## src/rtl/ivs_mst.sv

```systemverilog
// ivs_mst: single-outstanding command-to-AHB-Lite bridge master.
// Commands are accepted one at a time, issued as a single NONSEQ word
// transfer, and answered with one response carrying read data and an
// error flag (misaligned, slave error or bus-stall timeout).
module ivs_mst #(
  parameter int unsigned TO_CYC = 255
) (
  input  logic        hclk,
  input  logic        hrst,
  input  logic        cmd_valid,
  output logic        cmd_ready,
  input  logic        cmd_write,
  input  logic [31:0] cmd_addr,
  input  logic [31:0] cmd_wdata,
  output logic        rsp_valid,
  input  logic        rsp_ready,
  output logic [31:0] rsp_rdata,
  output logic        rsp_err,
  output logic        hsel,
  output logic [1:0]  htrans,
  output logic        hwrite,
  output logic [31:0] haddr,
  output logic [31:0] hwdata,
  output logic [2:0]  hsize,
  output logic [2:0]  hburst,
  output logic [3:0]  hprot,
  output logic        hready_in,
  input  logic        hready,
  input  logic [1:0]  hresp,
  input  logic [31:0] hrdata,
  output logic [7:0]  err_cnt
);

  typedef enum logic [1:0] {
    IDLE = 2'b00,
    ADDR = 2'b01,
    DATA = 2'b10,
    RESP = 2'b11
  } state_t;

  localparam logic [7:0] TO_LIM = 8'(TO_CYC);

  state_t      state_r, state_s;
  logic [7:0]  to_cnt_r, to_cnt_s;
  logic [7:0]  stall_s;
  logic        accept_s;
  logic        rsp_load_s;
  logic [31:0] rsp_rdata_s;
  logic        rsp_err_s;
  logic        cmd_write_r;
  logic [31:0] cmd_wdata_r;
  logic        unused_s;

  // Word transfers, single bursts, privileged data access only.
  assign hsize     = 3'b010;
  assign hburst    = 3'b000;
  assign hprot     = 4'b0011;
  assign hready_in = hready;
  assign stall_s   = to_cnt_r + 8'd1;
  assign unused_s  = hresp[1];

  // Next-state, stall timeout and response capture decisions.
  always_comb begin
    state_s     = state_r;
    to_cnt_s    = to_cnt_r;
    accept_s    = 1'b0;
    rsp_load_s  = 1'b0;
    rsp_rdata_s = 32'h0000_0000;
    rsp_err_s   = 1'b0;
    case (state_r)
      IDLE: begin
        if (cmd_valid) begin
          accept_s = 1'b1;
          if (cmd_addr[1:0] != 2'b00) begin
            state_s    = RESP;
            rsp_load_s = 1'b1;
            rsp_err_s  = 1'b1;
          end else begin
            state_s  = ADDR;
            to_cnt_s = 8'd0;
          end
        end else begin
          state_s = IDLE;
        end
      end
      ADDR: begin
        if (hready) begin
          state_s = DATA;
        end else if (stall_s == TO_LIM) begin
          state_s    = RESP;
          to_cnt_s   = stall_s;
          rsp_load_s = 1'b1;
          rsp_err_s  = 1'b1;
        end else begin
          to_cnt_s = stall_s;
        end
      end
      DATA: begin
        if (hready) begin
          state_s    = RESP;
          rsp_load_s = 1'b1;
          rsp_err_s  = hresp[0];
          // Read data is only meaningful for a successful read.
          if (!cmd_write_r && !hresp[0]) begin
            rsp_rdata_s = hrdata;
          end else begin
            rsp_rdata_s = 32'h0000_0000;
          end
        end else if (stall_s == TO_LIM) begin
          state_s    = RESP;
          to_cnt_s   = stall_s;
          rsp_load_s = 1'b1;
          rsp_err_s  = 1'b1;
        end else begin
          to_cnt_s = stall_s;
        end
      end
      RESP: begin
        if (rsp_ready) begin
          state_s = IDLE;
        end else begin
          state_s = RESP;
        end
      end
      default: begin
        state_s = IDLE;
      end
    endcase
  end

  // State, command latch and registered bus/response outputs.
  always_ff @(posedge hclk or posedge hrst) begin
    if (hrst) begin
      state_r     <= IDLE;
      to_cnt_r    <= 8'd0;
      cmd_ready   <= 1'b1;
      cmd_write_r <= 1'b0;
      cmd_wdata_r <= 32'h0000_0000;
      hsel        <= 1'b0;
      htrans      <= 2'b00;
      hwrite      <= 1'b0;
      haddr       <= 32'h0000_0000;
      hwdata      <= 32'h0000_0000;
      rsp_valid   <= 1'b0;
      rsp_rdata   <= 32'h0000_0000;
      rsp_err     <= 1'b0;
      err_cnt     <= 8'd0;
    end else begin
      state_r   <= state_s;
      to_cnt_r  <= to_cnt_s;
      cmd_ready <= (state_s == IDLE);
      hsel      <= (state_s == ADDR);
      htrans    <= (state_s == ADDR) ? 2'b10 : 2'b00;
      rsp_valid <= (state_s == RESP);
      if (accept_s) begin
        cmd_write_r <= cmd_write;
        cmd_wdata_r <= cmd_wdata;
      end
      // Address-phase signals only change for a transfer that goes on the bus.
      if (state_s == ADDR && state_r == IDLE) begin
        haddr  <= cmd_addr;
        hwrite <= cmd_write;
      end
      // Write data is presented for the whole data phase and held afterwards.
      if (state_s == DATA && state_r == ADDR) begin
        hwdata <= cmd_wdata_r;
      end
      if (rsp_load_s) begin
        rsp_rdata <= rsp_rdata_s;
        rsp_err   <= rsp_err_s;
      end
      if (state_r == RESP && rsp_ready && rsp_err && err_cnt != 8'hFF) begin
        err_cnt <= err_cnt + 8'd1;
      end
    end
  end

endmodule

```

## config.mk

```make
export PLATFORM = ihp-sg13g2
export DESIGN_NAME = ivs_mst
export DESIGN_NICKNAME = d
export VERILOG_FILES = /design/src/rtl/ivs_mst.sv
export SDC_FILE = /design/constraint.sdc
export NUM_CORES = 1
export LEC_CHECK = 0
export ABC_AREA = 1
export ABC_CLOCK_PERIOD_IN_PS = 10300
export BUFFER_PORTS_ARGS = -buffer_cell sg13g2_buf_4
export CAP_MARGIN = 20
export CORE_UTILIZATION = 30
export DETAILED_ROUTE_END_ITERATION = 6
export SLEW_MARGIN = 40
export SYNTH_ARGS = -nofsm -noshare
export SYNTH_HDL_FRONTEND = slang
export SYNTH_SLANG_ARGS = --single-unit
```

## constraint.sdc

```tcl
create_clock -name hclk -period 10.3 [get_ports hclk]
set_clock_uncertainty 0.15 [all_clocks]
set_input_delay 2.575 -clock hclk [delete_from_list [all_inputs] [get_ports hclk]]
set_output_delay 2.575 -clock hclk [all_outputs]
set_load 0.02 [all_outputs]
```

==> impl_metrics.toml, run 1 <==
[outcome]
status = "finished, violations left"
violations = "fanout limit"

[clock_network]
cts_setup_buffers = 0
cts_buffer_depth = 3
cts_hold_buf = 0
htree_levels = 5
insertion_delay_ns = 0.37
cts_num_sinks = 152
cts_resized = 0
clk_pin_slew_worst_paths_ns = 0.03
cts_made_buffers = 49
cts_root_buffer = "buf_8"
cts_tree = "done"

[grt]
grt_start_max_net_pins = 17
grtUsageTotal_pct = 6.12
grt_pass1_wl_um = 37200
antenna_found_initial = 0
grt.overflow.total = 0
grt_pass1_vias = 5193

[route]
avgViaCountPerCell = 5.34
routedWlPerCell_um = 27.8
route.metal3.wl_um = 11200
wl_metal4_um = 138
drtIter0Drc = 163
vias = 4681
routed_wl_um = 24300
final_antenna_net_count = 0
route.layer.metal2.wl_um = 13000
drc = 0
drt-pass1-iter-count = 4

[yosys]
netlist_area_um2 = 11600
synth.avg_cell_area_um2 = 20.1
yosys.area.top_type = "dfrbpq_1"
syn_inst = 576
synth_seq_area_share_pct = 64.4
synth_top_area_share_pct = 64.4
ys_types = 28
yosys_warnings = 1
synth_area_leaders = "dfrbpq_1 (64%), mux2_1 (6.9%), nand2_1 (6.6%)"
synth-seq-cells = 152

[hold_path]
min-delay-start = "haddr[0]$_DFFE_PP0P_"
hp-class = "flip-flop to flip-flop"

[setup_path]
critPathMaxStageDelay_ns = 0.10
crit_top_cell = "buf_4"
cp.arrival_ns = 2.75
worst_r2r_startpoint = "to_cnt_r[0]$_DFFE_PP0P_"
r2r_slack_ns = 8.55
cpLargestDelayFamily = "buffers and inverters"
worstSetupStartpointType = "input port"
path_buf_inv = 2
cp-end-kind = "primary output"
cp_max_fo = 3
critPathRequiredTime_ns = 7.58
crit_start = "hready"
slowest_stage = "buf_4"
criticalPathCategory = "input port to primary output"
worstPathCellList = "buf_4 > buf_4"

[layout]
syn_to_final_growth_pct = 39.6
num-nets-final = 974
drive_gt1_share_pct = 31.8
n_antenna_cell = 0
fill_cells = 2212

[power_and_ir_drop]
powerDensity_nw_per_um2 = 157
irDropWorstVdd_uv = 5580
p_leak_nw = 1490

[flow_run]
drv_cap = 0

[floorplan]
fp.dieH_um = 231
die_area_um2 = 53500
start_util_pct = 30.6
num_rows = 51
die_w_um = 231
tap_cells = 0
core-area_um2 = 37800
pin_count = 226

[timing]
rsz0062_at_grt = "false"
max_slew.worst_pin.slew_ns = 0.272
drv_fanout = 1
setup_tns_ns = 0
min_period_ns = 5.48
fin_crit_sh_pct = 53.2
fin_ws_ns = 4.82
setup_violations = 0
fmax_mhz = 182
hold_viol = 0
maxSlewViolCount = 0
max-slew-margin-rel_pct = 89.2

[placement]
place.gp.congestion = 0.561
io_buffers = 213
post-place-ws_ns = 4.82
dp_hpwl_um = 19400
## state kept, by name, summed over array words and instances, names as in the netlist
register	flops
rsp_valid	1
state_r	2
to_cnt_r	8
err_cnt	8
hwrite	1
rsp_err	1
rsp_rdata	32
haddr	32
htrans	1
cmd_write_r	1
hwdata	32
cmd_ready	1
cmd_wdata_r	32
## placed cells by master (no fill, tap or decap), drive strengths merged
master	netlist	layout
a21oi	32	32
a221oi	1	1
and3	2	2
buf	43	326
dfrbpq	152	152
inv	45	53
mux2	44	44
nand2	113	113
nand2b	2	2
nand3	43	43
nand4	1	1
nor2	43	43
nor2b	8	8
nor3	5	5
nor4	1	1
o21ai	31	31
or2	1	1
tiehi	1	3
tielo	1	8
xnor2	6	6
xor2	1	1
## through the flow
step / hold slack, ns / util (%) / cells / instance area, um2 / power (W)
2_1_floorplan: 0.121 / - / 585 / 11600 / 0.00158
3_3_place_gp: 0.121 / 38.7 / 819 / 14600 / 0.00187
3_5_place_dp: 0.121 / 38.7 / 819 / 14600 / 0.00188
4_1_cts: 0.130 / 42.8 / 876 / 16100 / 0.00255
5_1_grt: 0.134 / 42.8 / 876 / 16100 / 0.00265
6_report: 0.126 / 42.8 / 876 / 16100 / 0.00253
## cell type report
cell class | instances | area, um2 | area share (%)
Sequential cell | 152 | 7450 | 46.1
Clock inverter | 8 | 43.5 | 0.270
Timing Repair Buffer | 277 | 3560 | 22.0
Inverter | 45 | 249 | 1.54
Tie cell | 11 | 79.8 | 0.495
Clock buffer | 49 | 1500 | 9.32
Multi-Input combinational cell | 334 | 3260 | 20.2
## kinds of logic (layout without fill, tap and decap cells)
kind of cell	after synthesis	count (layout)	synth area share, %
xor gates and xnor gates	7	7	0.879
muxes	44	44	6.91
buffers and inverters	88	379	7.24
AOI/OAI and AO/OA	64	64	5.07
DFF	152	152	64.4
other	2	11	0.126
and+or+nand+nor	219	219	15.4
## routing by layer
layer / GRT usage, % / up-vias / part of all wire (%)
Metal2: 14.7 / 2098 / 53
Metal5: 0 / - / 0
Metal1: - / 2558 / -
Metal4: 0 / 0 / 0.57
Metal3: 10.2 / 25 / 46
## final timing paths
check                                       endpoint  depth (start not counted)
min reg2reg                     haddr[0]$_DFFE_PP0P_                          1
max                                        hready_in                          2
min                             haddr[0]$_DFFE_PP0P_                          1
max reg2reg                rsp_rdata[13]$_DFFE_PP0P_                         11
min in group asynchronous        rsp_valid$_DFF_PP0_                          2
max in group asynchronous      haddr[17]$_DFFE_PP0P_                          7
## synthesized netlist by cell type
| master | instances |
|---|---|
| buf_16 | 6 |
| nor2b_2 | 2 |
| a221oi_1 | 1 |
| nor2b_1 | 6 |
| nand4_1 | 1 |
| or2_1 | 1 |
| nor2_1 | 39 |
| and3_1 | 2 |
| buf_1 | 33 |
| xor2_1 | 1 |
| o21ai_1 | 31 |
| tiehi | 1 |
| buf_8 | 2 |
| xnor2_1 | 6 |
| nor4_2 | 1 |
| mux2_1 | 44 |
| inv_1 | 43 |
| nand2_1 | 105 |
| nand2b_1 | 2 |
| nor3_1 | 5 |
| dfrbpq_1 | 152 |
| nor2_2 | 4 |
| inv_2 | 2 |
| nand3_1 | 43 |
| a21oi_1 | 32 |
| nand2_2 | 8 |
| buf_4 | 2 |
| tielo | 1 |
## power breakdown
group | internal, W | switching [W]
logic | 0.000308 | 0.000308
registers | 0.00116 | 0.0000893
clock network | 0.000462 | 0.000203
total | 0.00193 | 0.000600
No activity file was read; power rests on OpenSTA's default activity.
==> inputs of run 2 (changes only) <==
--- a/config.mk
+++ b/config.mk
@@ -6,7 +6,7 @@
 export NUM_CORES = 1
 export LEC_CHECK = 0
 export ABC_AREA = 1
-export ABC_CLOCK_PERIOD_IN_PS = 10300
+export ABC_CLOCK_PERIOD_IN_PS = 4500
 export BUFFER_PORTS_ARGS = -buffer_cell sg13g2_buf_4
 export CAP_MARGIN = 20
 export CORE_UTILIZATION = 30
==> constraint.sdc (replaced) <==
create_clock -name hclk -period 4.5 [get_ports hclk]
set_clock_uncertainty 0.15 [all_clocks]
set_input_delay 1.125 -clock hclk [delete_from_list [all_inputs] [get_ports hclk]]
set_output_delay 1.125 -clock hclk [all_outputs]
set_load 0.02 [all_outputs]
==> run 2 against run 1 <==
  * The flow still finishes with violations (fanout limit)
  * Global-route usage is 0.093 points higher
  * Worst hold slack hardly changed
  * Core utilization hardly changed
  * Non-clock buffer count is 2 lower
  * Critical path depth stayed put
  * First-iteration DRC count is 17% lower
  * Critical path type unchanged
  * Final cell count is 0.23% lower
  * Power is 130% higher
  * Clock power is 130% higher
  * Design area hardly changed
==> impl_metrics.toml, run 2 (synthesis results as in run 1) <==
[timing]
maxSlewViolCount = 0
hold_viol = 0
final.hold.worst_slack_ns = 0.126
rsz0062_at_grt = "false"
max_slew.worst_pin.slew_ns = 0.349
fin_crit_sh_pct = 57.5
max-slew-margin-rel_pct = 86.1
min_period_ns = 2.59
setup_tns_ns = 0
fmax_mhz = 387
setup_violations = 0
drv_fanout = 1

[power_and_ir_drop]
powerDensity_nw_per_um2 = 359
internal-power_w = 0.00441
power_frac_clock_pct = 26.3
swShare_pct = 23.7
power.switching_w = 0.00137
p_leak_nw = 1490
seqPwrFrac_pct = 49.3
irDropWorstVdd_uv = 4100
p_comb_share_pct = 24.3

[clock_network]
cts_tree = "done"
cts_num_sinks = 152
insertion_delay_ns = 0.37
cts_hold_buf = 0
cts_setup_buffers = 0
htree_levels = 5
cts_root_buffer = "buf_8"
cts_buffer_depth = 3
cts_made_buffers = 49
clk_pin_slew_worst_paths_ns = 0.03
cts_resized = 0

[grt]
antenna_found_initial = 0
grt.overflow.total = 0
grtUsageTotal_pct = 6.21
grt_pass1_vias = 5319
grt_pass1_wl_um = 38100
grt_start_max_net_pins = 17

[floorplan]
tap_cells = 0
die_w_um = 231
num_rows = 51
fp.dieH_um = 231
core-area_um2 = 37800
die_area_um2 = 53500
start_util_pct = 30.6
pin_count = 226

[placement]
place.gp.congestion = 0.570
dp_hpwl_um = 19500
io_buffers = 213

[route]
route.top_layer_used = "Metal4"
routedWlPerCell_um = 27.8
avgViaCountPerCell = 5.27
drtIter0Drc = 135
final_antenna_net_count = 0
drc = 0
route.layer.metal2.wl_um = 13200
drt-pass1-iter-count = 4
vias = 4606
wl_metal4_um = 23
route.metal3.wl_um = 11100
routed_wl_um = 24300

[layout]
num-nets-final = 972
final_cell_mix = "buf_4 (213), dfrbpq_1 (152), nand2_1 (105), buf_1 (62), inv_1 (51)"
n_antenna_cell = 0
mostFrequentLayoutCell = "buf_4"
syn_to_final_growth_pct = 39.5
drive_gt1_share_pct = 31.9

[setup_path]
critPathMaxStageDelay_ns = 0.10
criticalPathCategory = "input port to primary output"
worst_r2r_startpoint = "to_cnt_r[0]$_DFFE_PP0P_"
cp.depth = 2
r2r_slack_ns = 2.76
crit_top_cell = "buf_4"
critPathRequiredTime_ns = 3.22
slowest_stage = "buf_4"
rr_worst_depth = 11
cp_max_fo = 3
cpLargestDelayFamily = "buffers and inverters"
path_buf_inv = 2
cp.arrival_ns = 1.31
r2r-end = "rsp_rdata[6]$_DFFE_PP0P_"
worstPathCellList = "buf_4 > buf_4"
cp-end-kind = "primary output"
worstSetupStartpointType = "input port"

[hold_path]
worstHoldEndpoint = "haddr[1]$_DFFE_PP0P_"
hp-class = "flip-flop to flip-flop"
hold_depth = 1
min-delay-start = "haddr[1]$_DFFE_PP0P_"

[flow_run]
drv_cap = 0

[outcome]
status = "finished, violations left"
violations = "fanout limit"
[run 2: power groups by stage]
stage               clock network, W  logic, W  registers (W)
detailed placement                 0   0.00142        0.00287
CTS                          0.00154   0.00143        0.00286
global placement                   0   0.00141        0.00286
global route                 0.00161   0.00154        0.00291
finish                       0.00152   0.00141        0.00285
floorplan                          0  0.000556        0.00306
[run 2: worst max-delay path by stage]
stage	from	endpoint	slack [ns]
floorplan	hrst	cmd_ready$_DFF_PP1_	0.43
global placement	cmd_addr[0]	haddr[17]$_DFFE_PP0P_	1.71
detailed placement	cmd_addr[0]	haddr[10]$_DFFE_PP0P_	1.70
CTS	hready	hready_in	1.91
global route	hready	hready_in	1.91
finish	hready	hready_in	1.91
[run 2: worst reg2reg max path, stage by stage (launching register included)]
cell      delay [ns]
dfrbpq_1        0.23
nand2_2         0.07
nor2_2          0.12
nand4_1         0.14
nand3_1         0.10
nor2_1          0.05
nor2_2          0.08
buf_1           0.17
buf_1           0.16
buf_1           0.19
nand3_1         0.11
nand2_1         0.05
[run 2: area by class of cell]
class	instances	area, um2
Fill cell	2252	21600
Tie cell	11	79.8
Multi-Input combinational cell	334	3260
Inverter	45	249
Timing Repair Buffer	275	3540
Clock inverter	8	43.5
Clock buffer	49	1500
Sequential cell	152	7450
[run 2: stage by stage]
stage / total power (W) / area (um2) / util (%) / cells / setup slack, ns
after CTS: 0.00584 / 16100 / 42.7 / 874 / 1.91
after global placement: 0.00427 / 14600 / 38.6 / 817 / 1.71
after floorplan: 0.00362 / 11600 / - / 585 / 0.428
after detailed placement: 0.00430 / 14600 / 38.6 / 817 / 1.70
after global routing: 0.00605 / 16100 / 42.7 / 874 / 1.91
final: 0.00578 / 16100 / 42.7 / 874 / 1.91
[run 2: routing by layer]
metal   up-vias  global-route usage, %
Metal1     2560                      -
Metal2     2037                   15.1
Metal3        9                   10.2
Metal4        0                      0
Metal5        -                      0
==> inputs of run 3 (changes only) <==
--- a/config.mk
+++ b/config.mk
@@ -6,7 +6,7 @@
 export NUM_CORES = 1
 export LEC_CHECK = 0
 export ABC_AREA = 1
-export ABC_CLOCK_PERIOD_IN_PS = 4500
+export ABC_CLOCK_PERIOD_IN_PS = 2600
 export BUFFER_PORTS_ARGS = -buffer_cell sg13g2_buf_4
 export CAP_MARGIN = 20
 export CORE_UTILIZATION = 30
==> constraint.sdc (replaced) <==
create_clock -name hclk -period 2.6 [get_ports hclk]
set_clock_uncertainty 0.15 [all_clocks]
set_input_delay 0.65 -clock hclk [delete_from_list [all_inputs] [get_ports hclk]]
set_output_delay 0.65 -clock hclk [all_outputs]
set_load 0.02 [all_outputs]
==> run 3 against run 2 <==
  * The run still ends with fanout limit unresolved
  * Sequential cell count stayed put
  * Critical path type is now flip-flop to flip-flop
  * Power is 73% higher
  * Clock-buffer cell count stayed put
  * Largest cell class unchanged
  * Sequential power is 73% higher
  * Highest routed layer unchanged
  * Design area is 0.27% higher
==> impl_metrics.toml, run 3 (synthesis results as in run 1) <==
[power_and_ir_drop]
powerDensity_nw_per_um2 = 619
power_w = 0.0100
p_leak_nw = 1480
irDropWorstVdd_uv = 9060

[flow_run]
drv_cap = 0

[setup_path]
cp_max_fo = 8
r2r-end = "rsp_rdata[15]$_DFFE_PP0P_"
criticalPathCategory = "flip-flop to flip-flop"
cp.arrival_ns = 1.75
r2r_slack_ns = 0.95
worst_r2r_startpoint = "to_cnt_r[0]$_DFFE_PP0P_"
crit_start = "to_cnt_r[0]$_DFFE_PP0P_"
rr_worst_depth = 11
worstSetupStartpointType = "flip-flop"
cp-end-kind = "flip-flop"
critPathRequiredTime_ns = 2.69
cp-endpoint = "rsp_rdata[15]$_DFFE_PP0P_"

[timing]
fmax_mhz = 604
setup_tns_ns = 0
maxSlewViolCount = 0
min_period_ns = 1.65
drv_fanout = 1
max_slew.worst_pin.slew_ns = 0.386
max-slew-margin-rel_pct = 84.6
rsz0062_at_grt = "false"
fin_ws_ns = 0.946
hold_viol = 0
fin_crit_sh_pct = 63.6
setup_violations = 0

[floorplan]
pin_count = 226
die_area_um2 = 53500
die_w_um = 231
start_util_pct = 30.6
fp.dieH_um = 231
core-area_um2 = 37800
num_rows = 51
tap_cells = 0

[grt]
grt_start_max_net_pins = 17
grt_pass1_vias = 5216
grt_pass1_wl_um = 37800
grt.overflow.total = 0
antenna_found_initial = 0
grtUsageTotal_pct = 6.21

[clock_network]
htree_levels = 5
cts_num_sinks = 152
cts_made_buffers = 49
cts_root_buffer = "buf_8"
clk_pin_slew_worst_paths_ns = 0.03
cts_hold_buf = 0
cts_buffer_depth = 3
insertion_delay_ns = 0.37
cts_tree = "done"
cts_setup_buffers = 0
cts_resized = 0

[placement]
io_buffers = 213
dp_hpwl_um = 19500
post-place-ws_ns = 0.575
place.gp.congestion = 0.554

[hold_path]
hp-class = "flip-flop to flip-flop"

[layout]
num-nets-final = 977
syn_to_final_growth_pct = 39.9
fin_util_pct = 42.8
drive_gt1_share_pct = 32.2
n_antenna_cell = 0
final_cell_mix = "buf_4 (213), dfrbpq_1 (152), nand2_1 (105), buf_1 (64), inv_1 (50)"
fill_cells = 2248
mostFrequentLayoutCell = "buf_4"

[route]
avgViaCountPerCell = 5.25
final_antenna_net_count = 0
vias = 4615
wl_metal4_um = 139
routed_wl_um = 24500
drc = 0
route.top_layer_used = "Metal4"
route.metal3.wl_um = 11000
drt-pass1-iter-count = 4
drtIter0Drc = 176
route.layer.metal2.wl_um = 13300
routedWlPerCell_um = 27.9

[outcome]
violations = "fanout limit"
status = "finished, violations left"
-- run 3: per-stage QoR --
stage | instance area, um2 | hold WS, ns | instances
3_3_place_gp | 14600 | 0.122 | 822
3_5_place_dp | 14600 | 0.120 | 822
6_report | 16200 | 0.126 | 879
2_1_floorplan | 11600 | 0.121 | 585
4_1_cts | 16200 | 0.128 | 879
5_1_grt | 16200 | 0.136 | 879
-- run 3: power by group --
part           switching, W  internal, W  total, W
clock network      0.000812      0.00183   0.00264
registers          0.000355      0.00458   0.00494
logic               0.00121      0.00122   0.00243
-- run 3: how the worst min path moves through the flow --
stage                                   to  cells after the start                        start  slack, ns
6_report              haddr[0]$_DFFE_PP0P_                      1         haddr[0]$_DFFE_PP0P_       0.13
5_1_grt               haddr[0]$_DFFE_PP0P_                      1         haddr[0]$_DFFE_PP0P_       0.14
4_1_cts               haddr[0]$_DFFE_PP0P_                      1         haddr[0]$_DFFE_PP0P_       0.13
3_5_place_dp          haddr[0]$_DFFE_PP0P_                      1         haddr[0]$_DFFE_PP0P_       0.12
3_3_place_gp          haddr[0]$_DFFE_PP0P_                      1         haddr[0]$_DFFE_PP0P_       0.12
2_1_floorplan  cmd_wdata_r[10]$_DFFE_PP0P_                      2  cmd_wdata_r[10]$_DFFE_PP0P_       0.12
-- run 3: area by class of cell --
type	instances	area, um2	share of cell area (%)
clock buffers	49	1500	9.30
clock inverters	8	43.5	0.269
inverters	45	250	1.55
multi-input cells	334	3260	20.2
flip-flops and latches	152	7450	46.1
tie cells	11	79.8	0.494
repair buffers	280	3580	22.2
-- run 3: critical path, cell delays in order (launching register included) --
cell      delay [ns]
dfrbpq_1        0.24
nand2_2         0.07
nor2_2          0.12
nand3_1         0.14
nand2_2         0.05
nand3_1         0.11
nand2_2         0.07
nand2_2         0.14
buf_1           0.16
buf_1           0.16
nand3_1         0.07
nand2_1         0.05
-- run 3: routing by layer --
metal   up-vias  GRT usage (%)
Metal1     2568              -
Metal2     2030           15.2
Metal5        -              0
Metal3       17           10.1
Metal4        0              0
